==> config.mk <==
export PLATFORM = ihp-sg13g2
export DESIGN_NAME = io_uart_tx
export DESIGN_NICKNAME = d
export VERILOG_FILES = /design/src/rtl/io_uart_pkg.sv /design/src/rtl/sync_fifo.sv /design/src/rtl/io_uart_tx.sv
export SDC_FILE = /design/constraint.sdc
export NUM_CORES = 1
export LEC_CHECK = 0
export ABC_CLOCK_PERIOD_IN_PS = 1500
export BUFFER_PORTS_ARGS = -buffer_cell sg13g2_buf_4
export CAP_MARGIN = 20
export CORE_MARGIN = 20
export CORE_UTILIZATION = 55
export DETAILED_ROUTE_END_ITERATION = 8
export PLACE_DENSITY = 0.9
export SYNTH_ARGS = -nofsm -noshare
export SYNTH_HDL_FRONTEND = slang
export SYNTH_SLANG_ARGS = --single-unit
==> constraint.sdc <==
create_clock -name CLK -period 1.5 [get_ports CLK]
set_input_delay 0.225 -clock CLK [delete_from_list [all_inputs] [get_ports CLK]]
set_output_delay 0.225 -clock CLK [all_outputs]
set_load 0.05 [all_outputs]
==> src/rtl/io_uart_pkg.sv <==
// Shared definitions for the IO-bus UART transmitter: register map, STATUS
// bit layout and transmit FSM encoding.
package io_uart_pkg;

  localparam logic [3:0] DATA_OFF   = 4'h0;
  localparam logic [3:0] STATUS_OFF = 4'h4;

  localparam int ST_BUSY    = 0;
  localparam int ST_FULL    = 1;
  localparam int ST_EMPTY   = 2;
  localparam int ST_OVF     = 3;
  localparam int ST_CNT_LSB = 4;

  typedef enum logic [1:0] {
    IDLE  = 2'd0,
    START = 2'd1,
    DATA  = 2'd2,
    STOP  = 2'd3
  } tx_state_e;

endpackage

==> src/rtl/sync_fifo.sv <==
// Single-clock FIFO with head-of-queue output; pushes while full and pops
// while empty are ignored.
module sync_fifo #(
  parameter int WIDTH = 8,
  parameter int DEPTH = 4,
  localparam int AW   = $clog2(DEPTH)
) (
  input  logic             clk_i,
  input  logic             rst_ni,
  input  logic             push_i,
  input  logic [WIDTH-1:0] din_i,
  input  logic             pop_i,
  output logic [WIDTH-1:0] dout_o,
  output logic             full_o,
  output logic             empty_o,
  output logic [AW:0]      count_o
);

  localparam logic [AW:0] FULL_CNT = (AW+1)'(DEPTH);

  logic [WIDTH-1:0] mem_q [DEPTH];
  logic [AW-1:0]    wr_ptr_q, rd_ptr_q;
  logic [AW:0]      count_q;
  logic             push_ok, pop_ok;

  assign full_o  = (count_q == FULL_CNT);
  assign empty_o = (count_q == '0);
  assign count_o = count_q;
  assign dout_o  = mem_q[rd_ptr_q];

  // Fullness is judged on the pre-edge count, so a push racing a pop on a full FIFO is dropped.
  assign push_ok = push_i & ~full_o;
  assign pop_ok  = pop_i & ~empty_o;

  always_ff @(posedge clk_i) begin
    if (push_ok) mem_q[wr_ptr_q] <= din_i;
  end

  always_ff @(posedge clk_i or negedge rst_ni) begin
    if (!rst_ni) begin
      wr_ptr_q <= '0;
      rd_ptr_q <= '0;
      count_q  <= '0;
    end else begin
      if (push_ok) wr_ptr_q <= wr_ptr_q + AW'(1);
      if (pop_ok)  rd_ptr_q <= rd_ptr_q + AW'(1);
      case ({push_ok, pop_ok})
        2'b10:   count_q <= count_q + (AW+1)'(1);
        2'b01:   count_q <= count_q - (AW+1)'(1);
        default: count_q <= count_q;
      endcase
    end
  end

endmodule

==> src/rtl/io_uart_tx.sv <==
// Memory-mapped 8N1 UART transmitter: DATA writes queue bytes, STATUS reports
// busy/full/empty/overflow/count, and a baud-timed FSM drives TXD.
module io_uart_tx
  import io_uart_pkg::*;
#(
  parameter int CLK_FREQ_HZ = 16000000,
  parameter int BAUD        = 115200,
  parameter int FIFO_DEPTH  = 4
) (
  input  logic        CLK,
  input  logic        RESET,
  input  logic        io_sel,
  input  logic        io_wr,
  input  logic [3:0]  io_addr,
  input  logic [31:0] io_wdata,
  output logic [31:0] io_rdata,
  output logic        TXD
);

  localparam int DIV = CLK_FREQ_HZ / BAUD;
  localparam int CW  = (DIV > 2) ? $clog2(DIV) : 1;
  localparam int AW  = $clog2(FIFO_DEPTH);
  localparam logic [CW-1:0] SLOT_LAST = CW'(DIV - 1);

  tx_state_e     state_q;
  logic [CW-1:0] baud_q;
  logic [2:0]    bit_q;
  logic [7:0]    shift_q;
  logic          txd_q;
  logic          ovf_q;

  logic          wr_data, wr_status, slot_end, fifo_pop;
  logic          fifo_full, fifo_empty;
  logic [7:0]    fifo_dout;
  logic [AW:0]   fifo_count;
  logic          unused_bits;

  assign wr_data   = io_sel & io_wr & (io_addr[3:2] == DATA_OFF[3:2]);
  assign wr_status = io_sel & io_wr & (io_addr[3:2] == STATUS_OFF[3:2]);
  assign slot_end  = (baud_q == SLOT_LAST);
  assign unused_bits = ^{io_wdata[31:8], io_addr[1:0]};

  always_comb begin
    fifo_pop = 1'b0;
    if (!fifo_empty) begin
      if (state_q == IDLE)                 fifo_pop = 1'b1;
      else if (state_q == STOP && slot_end) fifo_pop = 1'b1;
    end
  end

  sync_fifo #(.WIDTH(8), .DEPTH(FIFO_DEPTH)) u_fifo (
    .clk_i   (CLK),
    .rst_ni  (RESET),
    .push_i  (wr_data),
    .din_i   (io_wdata[7:0]),
    .pop_i   (fifo_pop),
    .dout_o  (fifo_dout),
    .full_o  (fifo_full),
    .empty_o (fifo_empty),
    .count_o (fifo_count)
  );

  always_ff @(posedge CLK or negedge RESET) begin
    if (!RESET) begin
      ovf_q <= 1'b0;
    end else if (wr_data && fifo_full) begin
      ovf_q <= 1'b1;
    end else if (wr_status && io_wdata[ST_OVF]) begin
      ovf_q <= 1'b0;
    end
  end

  always_comb begin
    io_rdata = '0;
    if (io_sel && io_addr[3:2] == STATUS_OFF[3:2]) begin
      io_rdata[ST_BUSY]             = (state_q != IDLE);
      io_rdata[ST_FULL]             = fifo_full;
      io_rdata[ST_EMPTY]            = fifo_empty;
      io_rdata[ST_OVF]              = ovf_q;
      io_rdata[ST_CNT_LSB +: AW+1]  = fifo_count;
    end
  end

  // TXD is loaded with the level of the slot being entered, so it changes on slot boundaries only.
  always_ff @(posedge CLK or negedge RESET) begin
    if (!RESET) begin
      state_q <= IDLE;
      baud_q  <= '0;
      bit_q   <= '0;
      shift_q <= '0;
      txd_q   <= 1'b1;
    end else begin
      case (state_q)
        IDLE: begin
          if (!fifo_empty) begin
            shift_q <= fifo_dout;
            baud_q  <= '0;
            state_q <= START;
            txd_q   <= 1'b0;
          end
        end
        START: begin
          if (slot_end) begin
            baud_q  <= '0;
            bit_q   <= '0;
            state_q <= DATA;
            txd_q   <= shift_q[0];
          end else begin
            baud_q <= baud_q + CW'(1);
          end
        end
        DATA: begin
          if (slot_end) begin
            baud_q <= '0;
            if (bit_q == 3'd7) begin
              bit_q   <= '0;
              state_q <= STOP;
              txd_q   <= 1'b1;
            end else begin
              bit_q   <= bit_q + 3'd1;
              shift_q <= shift_q >> 1;
              txd_q   <= shift_q[1];
            end
          end else begin
            baud_q <= baud_q + CW'(1);
          end
        end
        STOP: begin
          if (slot_end) begin
            baud_q <= '0;
            if (!fifo_empty) begin
              shift_q <= fifo_dout;
              state_q <= START;
              txd_q   <= 1'b0;
            end else begin
              state_q <= IDLE;
              txd_q   <= 1'b1;
            end
          end else begin
            baud_q <= baud_q + CW'(1);
          end
        end
        default: state_q <= IDLE;
      endcase
    end
  end

  assign TXD = txd_q;

endmodule

# == Word-level counts from Yosys, hierarchy flattened ==
# Memory sizes are Yosys's and may differ from the RTL's.
# Cells that the tools add are included.
# word_totals
word_cells,90
mem_bits_rw,32
latchBits,0
reg_bits,30
romBits,0
n_memories,1
# mem_list
memory,words,word_bits,read_ports,rd_clocked_by_memory_dff,write_ports,line_no,rtl
u_fifo.mem_q,4,8,1,0,1,sync_fifo.sv:21,logic [WIDTH-1:0] mem_q [DEPTH];
# op_classes
addsub,6
n_mux,35
n_reduce_logical,17
n_div,0
magnitude_cmp,0
shifts,0
n_eq_ne,15
mul,0
bitwise,7
# ops
cell,count
8-bit two-way mux,6
8-bit case mux with 3 select lines,1
8-bit case mux with 2 select lines,1
1-bit two-way mux,14
"2-bit inequality test, second input constant",6
3-bit case mux with 2 select lines,2
2-bit two-way mux,5
3-bit two-way mux,3
"8-bit by 1-bit adder with 8-bit output, second input constant",1
"8-bit == test, second input constant",1
2-bit case mux with 4 select lines,1
4-bit AND reduction,2
2-bit nonzero test,4
7-bit two-way mux,1
"3-bit by 1-bit adder with 3-bit output, second input constant",2
"2-bit by 1-bit == test with 1-bit output, second input constant",3
"2-bit == test, second input constant",3
"3-bit == test, second input constant",2
1-bit AND,5
5-bit AND reduction,1
"2-bit by 1-bit adder with 2-bit output, second input constant",2
1-bit logical AND,4
2-bit zero test,2
1-bit case mux with 4 select lines,1
other kinds (6),7

# == Longest topological paths before layout ==
# Gate-level depths: netlist of the first run.
# logic_depth
word_depth,8
ltp_mapped,7

# == Hierarchy ==
# A second synthesis of the first run with hierarchy kept.
# hier_totals
cells_unflattened,306
hier_area_um2,6016.4
# modules_own_cells
module,cells_each,area_each_um2,instances
sync_fifo,127,3322.2,1
io_uart_tx,179,2694.2,1

# == Worst setup path before layout of the first run ==
# OpenSTA, ideal clock, no wires.
# synth_timing
path_kind,in2reg
from,input port io_sel
to,memory u_fifo.mem_q[0][0]
arrival_ns,1.046
stages,6
setup_ns,0.122
n_path_buf,1
path_slack_ns,0.332
cell_sequence,nor2b_2 and2_1 buf_8 nand2_2 nor3_2 mux2_1
# synth_via
elab_chain_len,5
# synth_rtl
item,line_no,rtl
start: declaration,io_uart_tx.sv:12,"input logic io_sel,"
1-bit AND (2 in series),io_uart_tx.sv:38,assign wr_data = io_sel & io_wr & (io_addr[3:2] == DATA_OFF[3:2]);
1-bit AND,sync_fifo.sv:32,assign push_ok = push_i & ~full_o;
1-bit two-way mux,sync_fifo.sv:36,if (push_ok) mem_q[wr_ptr_q] <= din_i;
1-bit two-way mux (implied by the code),sync_fifo.sv:36,
end: declaration,sync_fifo.sv:21,
# No other way between the ends.

# == Worst setup path after layout of the first run ==
# layout_timing
from,"register u_fifo.count_q[2], in the netlist u_fifo.count_o[2]"
to,output port io_rdata[2]
# layout_via
elab_chain_len,2
# layout_rtl
item,line_no,rtl
start: declaration,sync_fifo.sv:23,logic [AW:0] count_q;
start signal: assignment,sync_fifo.sv:48,2'b10: count_q <= count_q + (AW+1)'(1);
start signal: assignment,sync_fifo.sv:49,2'b01: count_q <= count_q - (AW+1)'(1);
start signal: assignment,sync_fifo.sv:50,default: count_q <= count_q;
3-bit zero test,sync_fifo.sv:27,assign empty_o = (count_q == '0);
7-bit two-way mux,io_uart_tx.sv:75,if (io_sel && io_addr[3:2] == STATUS_OFF[3:2]) begin
end: declaration,io_uart_tx.sv:16,"output logic [31:0] io_rdata,"
# No other way between the ends.

==> flow_summary.ini, run 1 <==
[worst_setup_path]
crit_type = reg2out
path_max_fanout = 6
crit_start = u_fifo.count_o[2]
arrival_ns = 1.15
reg2reg_from = baud_q[0]
rr_worst_depth = 6
setup.worst_path.end = io_rdata[2]
rrSetupSlack_ns = 0.15
required_ns = 1.27
r2r_end = shift_q[2]
crit_slowest_cell = dfrbpq_1
cp.depth = 4
cp_top_family = simple AND/OR/NAND/NOR gates
crit_buf_inv = 2
start_kind = flip-flop
end_kind = output pin
max_stage_delay_ns = 0.23
crit_chain = inv_1 > nand2_1 > nor2_1 > buf_4

[sta]
fin_skew_ns = 0.00612
maxSlewViolCount = 0
fin_crit_ns = 1.38
timing.setup.tns_ns = 0
relSlewSlack = 0.880
max_freq_ghz = 0.725
worst_hold_slack_ns = 0.0921
drv_fanout = 1
hold_violations = 0
finalSetupViolCount = 0
rsz0062_at_grt = no
finalCritPeriodShare = 0.919
worst_slew_pin_slew_ns = 0.302

[logic_synthesis]
synth_seq_area_share = 0.516
yosysWarnings = 1
synth-seq-cells = 62
postSynthCellCount = 300
syn_avg_cell_area_um2 = 19.6
syn-cell-area_um2 = 5890
synth.distinct_cells = 34

[finish]
seqCellArea_um2 = 3040
utilization = 0.671
drive_gt1_frac = 0.127
syn2layout_area_growth_pct = 15.6
multi_input_area_um2 = 2420
insertedDiodeCount = 0
nFillCells = 454
fin_nets = 418
instances_no_fill = 378

[global_route]
grt_max_degree = 17
grtUsageTotal = 0.0648
antenna_found_initial = 0
grt_pass1_vias = 2306
grt_overflow_total = 0
grt_pass1_wl_um = 14700

[place]
dpl.hpwl_um = 7150
io_buffers = 21
dp.cells = 359
place_congestion = 0.487

[clock_network]
cts_resized = 0
cts_setup_buffers = 0
cts_tree = done
path_clk_slew_ns = 0.03
root_buffer = buf_4
clock_latency_ns = 0.33
htreeDepth = 4
postCtsHoldBufs = 0
cts_made_buffers = 17
cts_sinks = 62
clockBufferDepth = 2

[die]
taps = 0
io_pins = 73
die-area_um2 = 20600
initial_core_util = 0.580
die_w_um = 143
rows = 26
core_area_um2 = 10100
die_h_um = 143

[power]
p_leak_nw = 258
ir_drop_mv = 5.68
clkPwrFrac = 0.215
power.density_nw_per_um2 = 861
p_sw_w = 0.00127
comb_power_share = 0.209
intPower_w = 0.00459
p_sw_frac = 0.216
power_frac_seq = 0.577

[worst_hold_path]
hp-class = in2async

[routing]
wl_metal3_um = 3680
num_vias = 2257
wl_per_cell_um = 24.9
drtIter0Drc = 140
metal4WireLength_um = 272
dr.pass1.iters = 4
routed_via_density = 5.97
finalWirelength_um = 9410
wl_metal2_um = 5460
drc = 0
drtAntennaViolNets = 0

[outcome]
status = finished, violations left
violations = max-fanout violations

[job]
maxCapViolCount = 0
[power by group through the flow]
stage	Sequential (W)	Clock (W)	Combinational (W)
after floorplan	0.00328	0	0.00105
after global placement	0.00337	0	0.00117
after detailed placement	0.00340	0	0.00121
after CTS	0.00338	0.00127	0.00122
after global routing	0.00343	0.00134	0.00131
final	0.00338	0.00126	0.00122
[cell type report]
type	count	area share
Clock buffer	17	0.0576
Inverter	11	0.00906
Clock inverter	2	0.00160
Sequential cell	62	0.446
Timing Repair Buffer	43	0.0688
Tie cell	57	0.0608
Multi-Input combinational cell	186	0.356
[how the worst min path moves through the flow]
stage          slack, ns                  to  depth (start not counted)               start
3_3_place_gp        0.28  u_fifo.rd_ptr_q[0]                          1  u_fifo.rd_ptr_q[0]
3_5_place_dp        0.29  u_fifo.rd_ptr_q[0]                          1  u_fifo.rd_ptr_q[0]
4_1_cts             0.09            bit_q[1]                          1               RESET
5_1_grt             0.07            bit_q[1]                          1               RESET
6_report            0.09            bit_q[1]                          1               RESET
2_1_floorplan       0.27           baud_q[7]                          1           baud_q[7]
[state kept, by name (all words and copies together) (netlist names)]
signal and flops:
baud_q 8, u_fifo.count_o 3, u_fifo.mem_q 32, bit_q 3
shift_q 8, u_fifo.wr_ptr_q 2, TXD 1, state_q 2
ovf_q 1, u_fifo.rd_ptr_q 2
[layout by cell type, fill, tap and decap left out, types with 8 or more instances in the layout]
master    synthesis  final
nor2_1           17     17
tiehi             1     32
mux4_1            8      8
dfrbpq_1         62     62
a21oi_1          17     17
buf_4             2     22
buf_1            32     20
o21ai_1          25     25
buf_8             3     16
tielo             1     25
inv_1            10     12
nand2_1          12     12
mux2_1           48     48
[kinds of logic (layout without fill, tap and decap cells)]
| group | Yosys count | after routing | share of synthesized area |
|---|---|---|---|
| other | 2 | 57 | 0.00247 |
| DFF | 62 | 62 | 0.516 |
| xor gates and xnor gates | 5 | 5 | 0.0123 |
| and+or+nand+nor | 74 | 74 | 0.115 |
| AOI/OAI and AO/OA | 51 | 51 | 0.0841 |
| buffers and inverters | 50 | 73 | 0.0700 |
| muxes | 56 | 56 | 0.200 |
[cells in the mapped netlist]
cell | number | area, um^2
nor3_1 | 7 | 63.5
tiehi | 1 | 7.26
xnor2_1 | 5 | 72.6
nor2b_1 | 3 | 27.2
and4_1 | 3 | 43.5
or2_1 | 2 | 18.1
buf_1 | 32 | 232
nor2_1 | 17 | 123
a221oi_1 | 2 | 29.0
mux4_1 | 8 | 305
o21ai_1 | 25 | 227
buf_2 | 2 | 18.1
tielo | 1 | 7.26
dfrbpq_1 | 62 | 3040
inv_1 | 10 | 54.4
nor2_2 | 1 | 10.9
nor4_1 | 2 | 21.8
a22oi_1 | 3 | 32.5
nand4_1 | 4 | 43.5
inv_2 | 1 | 7.26
nand3_1 | 7 | 63.5
a21o_1 | 3 | 38.1
a21o_2 | 1 | 14.5
nand2_2 | 1 | 10.9
and3_1 | 3 | 38.1
nor3_2 | 1 | 16.3
a21oi_1 | 17 | 154
nor2b_2 | 3 | 38.1
nand2_1 | 12 | 87.1
nand2b_1 | 3 | 27.2
mux2_1 | 48 | 871
buf_4 | 2 | 29.0
buf_8 | 3 | 70.8
and2_1 | 5 | 45.4
[metal layers]
layer,global-route usage,vias to the layer above,share of wire
Metal1,-,1189,-
Metal2,0.171,1012,0.58
Metal3,0.0973,56,0.39
Metal4,0,0,0.029
Metal5,0,-,0
[through the flow]
stage          worst slack (ns)  total power, W  instance area [um^2]
6_report                  0.121         0.00586                  6810
5_1_grt                  0.0296         0.00608                  6810
4_1_cts                   0.128         0.00587                  6810
3_5_place_dp              0.166         0.00461                  6400
3_3_place_gp              0.191         0.00454                  6400
2_1_floorplan             0.332         0.00433                  6290
Power figures use the tool's default switching activity.
==> run 2, diff against run 1 <==
RECOVER_POWER = 100   (was default)
==> run 2 against run 1 <==
The flow still finishes with violations (max-fanout violations). Via count hardly changed. Sequential power is essentially flat. Critical path depth is 2 higher. Register-to-register slack worse by 0.02 ns. Total power shrank 0.52%. Clock power about the same. Worst hold slack better by 0.0050 ns. Fmax is 0.40% higher. Final area shrank 1.2%. Setup slack better by 0.0055 ns. Critical endpoint is now shift_q[1]. Largest cell class unchanged. Highest routed layer unchanged.
==> flow_summary.ini, run 2 (same netlist as run 1, synthesis figures left out) <==
[outcome]
status = finished, violations left
violations = max-fanout violations

[global_route]
grt_max_degree = 17
grt_pass1_vias = 2306
antenna_found_initial = 0
grt_pass1_wl_um = 14700
grt_overflow_total = 0
grtUsageTotal = 0.0648

[routing]
drtIter0Drc = 119
drtAntennaViolNets = 0
wl_metal3_um = 3640
drc = 0
num_vias = 2259
finalWirelength_um = 9410
metal4WireLength_um = 259
routed_via_density = 5.98
wl_per_cell_um = 24.9
dr.pass1.iters = 4
wl_metal2_um = 5500

[place]
place_congestion = 0.487
dpl.hpwl_um = 7150
dp.cells = 359
io_buffers = 21

[die]
die_h_um = 143
taps = 0
die-area_um2 = 20600
core_area_um2 = 10100
io_pins = 73
initial_core_util = 0.580
rows = 26
die_w_um = 143

[sta]
max_freq_ghz = 0.728
maxSlewViolCount = 0
worst_slew_pin_slew_ns = 0.309
timing.setup.tns_ns = 0
fin_skew_ns = 0.00604
drv_fanout = 1
finalSetupViolCount = 0
fin_crit_ns = 1.37
hold_violations = 0
finalCritPeriodShare = 0.916
relSlewSlack = 0.877
rsz0062_at_grt = no

[power]
p_leak_nw = 259
power.density_nw_per_um2 = 867
ir_drop_mv = 5.22

[clock_network]
clockBufferDepth = 2
clock_latency_ns = 0.33
cts_tree = done
cts_setup_buffers = 0
htreeDepth = 4
cts_made_buffers = 17
cts_sinks = 62
cts_resized = 0
postCtsHoldBufs = 0
root_buffer = buf_4
path_clk_slew_ns = 0.03

[job]
maxCapViolCount = 0

[worst_hold_path]
min_from = io_wdata[2]
whs_endpoint = u_fifo.mem_q[2][2]
holdPathStages = 2
hp-class = in2reg

[finish]
instances_no_fill = 378
insertedDiodeCount = 0
fin_nets = 418
utilization = 0.663
layout_common_cells = dfrbpq_1, mux2_1, tiehi
syn2layout_area_growth_pct = 14.2
reg_top3 = u_fifo.mem_q: 32 flops, baud_q: 8 flops, shift_q: 8 flops
largest_register = u_fifo.mem_q
final_common_cell = dfrbpq_1
largest_register_ffs = 32
drive_gt1_frac = 0.0952

[worst_setup_path]
required_ns = 1.71
rr_worst_depth = 6
rrSetupSlack_ns = 0.13
crit_type = reg2reg
arrival_ns = 1.58
end_kind = flip-flop
path_max_fanout = 8
start_kind = flip-flop
r2r_end = shift_q[1]
reg2reg_from = baud_q[0]
==> run 2: final cells by class <==
cell class / count / area, um^2
clock buffers: 17 / 392
clock inverters: 2 / 10.9
fillers: 467 / 3420
inverters: 11 / 61.7
multi-input cells: 186 / 2400
flip-flops and latches: 62 / 3040
tie cells: 57 / 414
repair buffers: 43 / 405
==> run 2: routing by layer <==
metal,track usage,vias to the layer above,part of all wire
Metal1,-,1190,-
Metal2,0.171,1021,0.58
Metal3,0.0973,48,0.39
Metal4,0,0,0.028
Metal5,0,-,0
==> run 2: power by group <==
part	switching, W	internal (W)
clock	0.000448	0.000805
combinational	0.000515	0.000685
sequential	0.000291	0.00308
total	0.00125	0.00458
==> run 2: worst max path at each step <==
| stage | start | endpoint | cells past startpoint |
|---|---|---|---|
| global route | u_fifo.count_o[0] | io_rdata[1] | 5 |
| CTS | u_fifo.count_o[2] | io_rdata[2] | 4 |
| finish | baud_q[0] | shift_q[1] | 6 |
| global placement | baud_q[0] | shift_q[4] | 6 |
| detailed placement | baud_q[0] | shift_q[3] | 6 |
| floorplan | io_sel | u_fifo.mem_q[0][0] | 6 |
==> run 2: through the flow <==
| stage | hold WS, ns | cell area, um^2 | power [W] | setup WS [ns] |
|---|---|---|---|---|
| after floorplan | 0.269 | 6290 | 0.00433 | 0.332 |
| after global placement | 0.284 | 6400 | 0.00454 | 0.191 |
| after detailed placement | 0.287 | 6400 | 0.00461 | 0.166 |
| after CTS | 0.0860 | 6810 | 0.00587 | 0.128 |
| after global routing | 0.0724 | 6720 | 0.00606 | 0.0281 |
| final | 0.0971 | 6720 | 0.00583 | 0.127 |
==> run 2: critical path, cell delays in order (launching register included) <==
cell and delay (ns):
dfrbpq_1 0.25, nor2b_1 0.16, and4_1 0.23, a21o_2 0.17, a22oi_1 0.06, buf_1 0.20, mux2_1 0.18
